$ cat config.mk
export PLATFORM = ihp-sg13g2
export DESIGN_NAME = vga_timing_gen_flat
export DESIGN_NICKNAME = d
export VERILOG_FILES = /design/src/rtl/vga_timing_gen_if.sv /design/src/rtl/vga_timing_gen.sv /design/src/flat_wrapper.sv
export SDC_FILE = /design/constraint.sdc
export NUM_CORES = 1
export LEC_CHECK = 0
export ABC_AREA = 1
export BUFFER_PORTS_ARGS = -buffer_cell sg13g2_buf_2
export CAP_MARGIN = 20
export CORE_AREA = 20 20 98 101
export DETAILED_ROUTE_END_ITERATION = 6
export DIE_AREA = 0 0 118 121
export PLACE_DENSITY = 0.76
export REMOVE_ABC_BUFFERS = 1
export SYNTH_ARGS = -nofsm -noshare
export SYNTH_HDL_FRONTEND = slang
export SYNTH_SLANG_ARGS = --single-unit
$ cat constraint.sdc
create_clock -name clk -period 2 [get_ports clk]
set_input_delay 0.4 -clock clk [delete_from_list [all_inputs] [get_ports clk]]
set_output_delay 0.4 -clock clk [all_outputs]
set_load 0.01 [all_outputs]
$ cat src/rtl/vga_timing_gen_if.sv
// Monitor-side bundle between vga_timing_gen (master) and its consumers (slave):
// raster coordinates, display enable, console colour return and the registered VGA pins.
interface vga_timing_gen_if;
    localparam int unsigned H_W = 11;
    localparam int unsigned V_W = 10;
    localparam int unsigned C_W = 4;

    logic [H_W-1:0] o_h_coord;
    logic [V_W-1:0] o_v_coord;
    logic           o_disp_enbl;
    logic           o_frame_start;
    logic [C_W-1:0] i_red;
    logic [C_W-1:0] i_green;
    logic [C_W-1:0] i_blue;
    logic [C_W-1:0] o_vga_r;
    logic [C_W-1:0] o_vga_g;
    logic [C_W-1:0] o_vga_b;
    logic           o_vga_hs;
    logic           o_vga_vs;

    modport master (
        output o_h_coord, o_v_coord, o_disp_enbl, o_frame_start,
        input  i_red, i_green, i_blue,
        output o_vga_r, o_vga_g, o_vga_b, o_vga_hs, o_vga_vs
    );

    modport slave (
        input  o_h_coord, o_v_coord, o_disp_enbl, o_frame_start,
        output i_red, i_green, i_blue,
        input  o_vga_r, o_vga_g, o_vga_b, o_vga_hs, o_vga_vs
    );
endinterface

$ cat src/rtl/vga_timing_gen.sv
// 800x600 VGA raster timing generator with blanked, registered colour/sync pins.
// Optional VGA_PIXEL_DIV2_EN: pixel tick every 2nd clk for a 100 MHz board clock.
module vga_timing_gen #(
    parameter int unsigned H_ACTIVE = 800,
    parameter int unsigned H_FP     = 56,
    parameter int unsigned H_SYNC   = 120,
    parameter int unsigned H_BP     = 64,
    parameter int unsigned V_ACTIVE = 600,
    parameter int unsigned V_FP     = 37,
    parameter int unsigned V_SYNC   = 6,
    parameter int unsigned V_BP     = 23,
    parameter bit          SYNC_POL = 1'b1
) (
    input logic            clk,
    input logic            arst,
    vga_timing_gen_if.master vga
);
    localparam int unsigned H_W     = 11;
    localparam int unsigned V_W     = 10;
    localparam int unsigned C_W     = 4;
    localparam int unsigned H_TOTAL = H_ACTIVE + H_FP + H_SYNC + H_BP;
    localparam int unsigned V_TOTAL = V_ACTIVE + V_FP + V_SYNC + V_BP;

    localparam logic [H_W-1:0] H_LAST    = H_W'(H_TOTAL - 1);
    localparam logic [V_W-1:0] V_LAST    = V_W'(V_TOTAL - 1);
    localparam logic [H_W-1:0] H_ACT_END = H_W'(H_ACTIVE);
    localparam logic [V_W-1:0] V_ACT_END = V_W'(V_ACTIVE);
    localparam logic [H_W-1:0] HS_START  = H_W'(H_ACTIVE + H_FP);
    localparam logic [H_W-1:0] HS_END    = H_W'(H_ACTIVE + H_FP + H_SYNC);
    localparam logic [V_W-1:0] VS_START  = V_W'(V_ACTIVE + V_FP);
    localparam logic [V_W-1:0] VS_END    = V_W'(V_ACTIVE + V_FP + V_SYNC);

    logic [H_W-1:0] h_cnt;
    logic [V_W-1:0] v_cnt;
    logic           pix_tick_c;
    logic           disp_c;
    logic           hs_raw_c;
    logic           vs_raw_c;

`ifdef VGA_PIXEL_DIV2_EN
    logic div_tog;

    // Divide-by-2 pixel tick; first tick lands on the second clk after reset.
    always_ff @(posedge clk or posedge arst) begin
        if (arst) div_tog <= 1'b0;
        else      div_tog <= ~div_tog;
    end

    assign pix_tick_c = div_tog;
`else
    assign pix_tick_c = 1'b1;
`endif

    // Raster counters: h wraps every line, v advances on the h wrap.
    always_ff @(posedge clk or posedge arst) begin
        if (arst) begin
            h_cnt <= '0;
            v_cnt <= '0;
        end else if (pix_tick_c) begin
            if (h_cnt == H_LAST) begin
                h_cnt <= '0;
                v_cnt <= (v_cnt == V_LAST) ? '0 : v_cnt + V_W'(1);
            end else begin
                h_cnt <= h_cnt + H_W'(1);
            end
        end
    end

    assign disp_c   = (h_cnt < H_ACT_END) && (v_cnt < V_ACT_END);
    assign hs_raw_c = (h_cnt >= HS_START) && (h_cnt < HS_END);
    assign vs_raw_c = (v_cnt >= VS_START) && (v_cnt < VS_END);

    // Zero-latency coordinate side so the console can compute colour within the pixel.
    assign vga.o_h_coord     = h_cnt;
    assign vga.o_v_coord     = v_cnt;
    assign vga.o_disp_enbl   = disp_c;
    assign vga.o_frame_start = pix_tick_c && (h_cnt == '0) && (v_cnt == '0) && !arst;

    // Pin stage: colour and syncs registered together so all pins share one tick of lag.
    always_ff @(posedge clk or posedge arst) begin
        if (arst) begin
            vga.o_vga_r  <= '0;
            vga.o_vga_g  <= '0;
            vga.o_vga_b  <= '0;
            vga.o_vga_hs <= ~SYNC_POL;
            vga.o_vga_vs <= ~SYNC_POL;
        end else if (pix_tick_c) begin
            vga.o_vga_r  <= disp_c ? vga.i_red   : C_W'(0);
            vga.o_vga_g  <= disp_c ? vga.i_green : C_W'(0);
            vga.o_vga_b  <= disp_c ? vga.i_blue  : C_W'(0);
            vga.o_vga_hs <= hs_raw_c ? SYNC_POL : ~SYNC_POL;
            vga.o_vga_vs <= vs_raw_c ? SYNC_POL : ~SYNC_POL;
        end
    end
endmodule
$ cat src/flat_wrapper.sv
// flat-port wrapper written by rule: the top's interface ports become plain ports
module vga_timing_gen_flat 
#(
    parameter int unsigned H_ACTIVE = 800,
    parameter int unsigned H_FP     = 56,
    parameter int unsigned H_SYNC   = 120,
    parameter int unsigned H_BP     = 64,
    parameter int unsigned V_ACTIVE = 600,
    parameter int unsigned V_FP     = 37,
    parameter int unsigned V_SYNC   = 6,
    parameter int unsigned V_BP     = 23,
    parameter bit          SYNC_POL = 1'b1
)
  (clk, arst, vga_o_h_coord, vga_o_v_coord, vga_o_disp_enbl, vga_o_frame_start, vga_i_red, vga_i_green, vga_i_blue, vga_o_vga_r, vga_o_vga_g, vga_o_vga_b, vga_o_vga_hs, vga_o_vga_vs);
  vga_timing_gen_if vga_i ();
  input logic clk;
  input logic arst;
  output wire logic [$bits(vga_i.o_h_coord)-1:0] vga_o_h_coord;
  output wire logic [$bits(vga_i.o_v_coord)-1:0] vga_o_v_coord;
  output wire logic [$bits(vga_i.o_disp_enbl)-1:0] vga_o_disp_enbl;
  output wire logic [$bits(vga_i.o_frame_start)-1:0] vga_o_frame_start;
  input wire logic [$bits(vga_i.i_red)-1:0] vga_i_red;
  input wire logic [$bits(vga_i.i_green)-1:0] vga_i_green;
  input wire logic [$bits(vga_i.i_blue)-1:0] vga_i_blue;
  output wire logic [$bits(vga_i.o_vga_r)-1:0] vga_o_vga_r;
  output wire logic [$bits(vga_i.o_vga_g)-1:0] vga_o_vga_g;
  output wire logic [$bits(vga_i.o_vga_b)-1:0] vga_o_vga_b;
  output wire logic [$bits(vga_i.o_vga_hs)-1:0] vga_o_vga_hs;
  output wire logic [$bits(vga_i.o_vga_vs)-1:0] vga_o_vga_vs;
  assign vga_o_h_coord = vga_i.o_h_coord;
  assign vga_o_v_coord = vga_i.o_v_coord;
  assign vga_o_disp_enbl = vga_i.o_disp_enbl;
  assign vga_o_frame_start = vga_i.o_frame_start;
  assign vga_i.i_red = vga_i_red;
  assign vga_i.i_green = vga_i_green;
  assign vga_i.i_blue = vga_i_blue;
  assign vga_o_vga_r = vga_i.o_vga_r;
  assign vga_o_vga_g = vga_i.o_vga_g;
  assign vga_o_vga_b = vga_i.o_vga_b;
  assign vga_o_vga_hs = vga_i.o_vga_hs;
  assign vga_o_vga_vs = vga_i.o_vga_vs;
  vga_timing_gen #(.H_ACTIVE(H_ACTIVE), .H_FP(H_FP), .H_SYNC(H_SYNC), .H_BP(H_BP), .V_ACTIVE(V_ACTIVE), .V_FP(V_FP), .V_SYNC(V_SYNC), .V_BP(V_BP), .SYNC_POL(SYNC_POL)) u_core (.clk(clk), .arst(arst), .vga(vga_i));
endmodule
==> impl_metrics.tcl <==
set metrics [dict create \
    cp_max_fo 6 \
    io_pins 51 \
    dr.pass1.iters 4 \
    cts-root-buf "buf_4" \
    cts_setup_buffers 0 \
    clock_path_buffers 2 \
    start_util_pct 49.5 \
    status "finished clean" \
    fin_setup_tns_ns 0 \
    diodes 0 \
    netlist_instances 169 \
    core_area_sq_mm 0.00588 \
    drive_gt1_share_pct 29.4 \
    synth.distinct_cells 23 \
    critical_path_class "reg -> out" \
    drv_fanout 0 \
    antenna_found_initial 0 \
    gp_routability_congestion 0.494 \
    setup_violations 0 \
    drtIter0Drc 61 \
    synthMuxAreaShare_pct 0 \
    synth_xor_area_share_pct 5.49 \
    drc 0 \
    period_share_pct 76.9 \
    cts_buffers 9 \
    nets 249 \
    viasPerCell 5.26 \
    via_count 1251 \
    leakage_uw 0.165 \
    dieWidth_microns 118 \
    htreeDepth 3 \
    cts_hold_buf 0 \
    yosysTopAreaCellShare_pct 59.0 \
    critPathLaunchType "register" \
    synth_area_leader_cell "dfrbpq_1" \
    seq_area_frac_synth_pct 59.0 \
    tightest_slew_ns 0.302 \
    post-route-cell-area_sq_mm 0.00356 \
    rsz0062_at_grt "false" \
    hold_path_class "reg -> reg" \
    wl_per_cell_microns 22.5 \
    path_cells "inv_1 -> nand3_1 -> inv_1 -> nor3_1 -> nand3b_1 -> inv_1 -> buf_2" \
    placed_cell_area_sq_mm 0.00340 \
    grtUsageTotal_pct 5.55 \
    cts_sinks 35 \
    tritoncts "done" \
    crit_family "simple AND/OR/NAND/NOR gates" \
    grt_pass1_wl_microns 8450 \
    max_stage_delay_ns 0.23 \
    fmax_mhz 650 \
    finalHoldViolations 0 \
    cp_data_arrival_time_ns 1.14 \
    maxSlewViolCount 0 \
    ys_ff_latch 35 \
    synth_compound_area_share_pct 3.43 \
    crit_top_cell "inv_1" \
    synth_commonest_cells "dfrbpq_1 (35), inv_1 (22), nand2_1 (19), nor2_1 (19), nor2b_1 (13)" \
    port_buffers 50 \
    final_antenna_net_count 0 \
    vdd_ir_drop_max_mv 3.73 \
    clkTransAtPathRegs_ns 0.04 \
    worst-path-buf-inv 4 \
    finalClockSkew_ns 0.00645 \
    die_y_microns 121 \
    syn_area_per_cell_sq_um 17.2 \
    cts_resized 0 \
    taps 0 \
    synth-main-ff-cell "dfrbpq_1" \
    fp-row-count 20 \
    grt_max_degree 9 \
    drt_wl_total_microns 5360 \
    fin_crit_ns 1.54 \
    synth_comb_area_leader "simple AND/OR/NAND/NOR gates" \
    synth.area.top_cells "dfrbpq_1 (59%), xnor2_1 (5.5%), nand2_1 (4.7%), nor2_1 (4.7%), inv_1 (4.1%)" \
    ys_warn_count 1 \
    yosys.area_share.simple_pct 27.8 \
    endpoint_kind "output pin" \
    cap_violations 0 \
    worstPathRequired_ns 1.60 \
    area_delta_synth_final_pct 22.3 \
    synth.most_common_cell "dfrbpq_1" \
    hpwlAfterDp_microns 4280 \
    max_slew_margin_pct 87.9 \
    dieArea_sq_mm 0.0143 \
    gr-total-overflow 0 \
    grt_pass1_vias 1327 \
    syn-cell-area_sq_mm 0.00291 \
    slowest_stage "nand3b_1" \
    powerDensity_mw_per_mm2 369 \
    insertion_delay_ns 0.22 \
]
## worst paths after layout
check / start / end / slack [ns] / cells past startpoint
setup / recovery: u_core.vga.o_v_coord[8]$_DFFE_PP0P_ / vga_o_disp_enbl / 0.46 / 7
hold / removal: u_core.vga.o_h_coord[0]$_DFF_PP0_ / u_core.vga.o_h_coord[0]$_DFF_PP0_ / 0.29 / 1
setup reg to reg: u_core.vga.o_h_coord[1]$_DFF_PP0_ / u_core.vga.o_v_coord[3]$_DFFE_PP0P_ / 0.84 / 7
hold reg to reg: u_core.vga.o_h_coord[0]$_DFF_PP0_ / u_core.vga.o_h_coord[0]$_DFF_PP0_ / 0.29 / 1
max in group asynchronous: arst / u_core.vga.o_vga_g[1]$_DFF_PP0_ / 1.04 / 4
min in group asynchronous: arst / u_core.vga.o_h_coord[4]$_DFF_PP0_ / 0.51 / 2
## metrics by stage
step / total power (uW) / hold WS (ns) / util (%) / setup WS (ns) / std cells
2_1_floorplan: 967 / 0.289 / - / 0.713 / 168
3_3_place_gp: 989 / 0.278 / 57.8 / 0.690 / 224
3_5_place_dp: 989 / 0.280 / 57.8 / 0.657 / 224
4_1_cts: 1330 / 0.292 / 60.5 / 0.430 / 238
5_1_grt: 1350 / 0.310 / 60.5 / 0.302 / 238
6_report: 1310 / 0.286 / 60.5 / 0.462 / 238
## report_power, final
group,internal [uW],total (uW),switching (uW)
sequential,940,942,1.70
clock,172,336,164
combinational,18.3,35.9,17.6
## layout by cell type, fill, tap and decap left out, drive strengths merged, types with 3 or more instances in the layout
master / instances
nor2b: 15
inv: 27
nand2b: 6
nor4: 3
buf: 65
o21ai: 3
a21oi: 4
dfrbpq: 35
nand2: 21
nand3: 9
nor2: 22
xnor2: 11
nand4: 3
nor3: 8
## layout make-up
class                           instances  area [sq um]
Sequential cell                        35          1710
Inverter                               22           120
Clock buffer                            9           131
Timing Repair Buffer                   56           497
Fill cell                             312          2320
Multi-Input combinational cell        111          1070
Clock inverter                          5          27.2
## worst register-to-register path, stage by stage (launching register included)
cell	delay, ns
dfrbpq_1	0.21
nand2_2	0.09
nor2b_2	0.12
nand2_2	0.09
nor3_2	0.26
nand2b_2	0.11
xnor2_1	0.11
nor2_1	0.06
## state kept, by name, indices dropped and copies added, names as in the netlist
name                  flops
u_core.vga.o_vga_r        4
u_core.vga.o_vga_hs       1
u_core.vga.o_v_coord     10
u_core.vga.o_vga_g        4
u_core.vga.o_vga_b        4
u_core.vga.o_vga_vs       1
u_core.vga.o_h_coord     11
## logic make-up (layout without fill, tap and decap cells)
| family | Yosys count | after routing |
|---|---|---|
| and+or+nand+nor | 90 | 90 |
| DFF | 35 | 35 |
| buffers and inverters | 23 | 92 |
| xor gates and xnor gates | 11 | 11 |
| AOI/OAI and AO/OA | 10 | 10 |
## layer usage
metal,routed length (microns),up-vias,GRT usage (%)
Metal5,0,-,0
Metal4,59,0,0
Metal3,2330,11,8.78
Metal2,2970,537,14.2
Metal1,-,703,-
No activity file was read; power rests on OpenSTA's default activity.
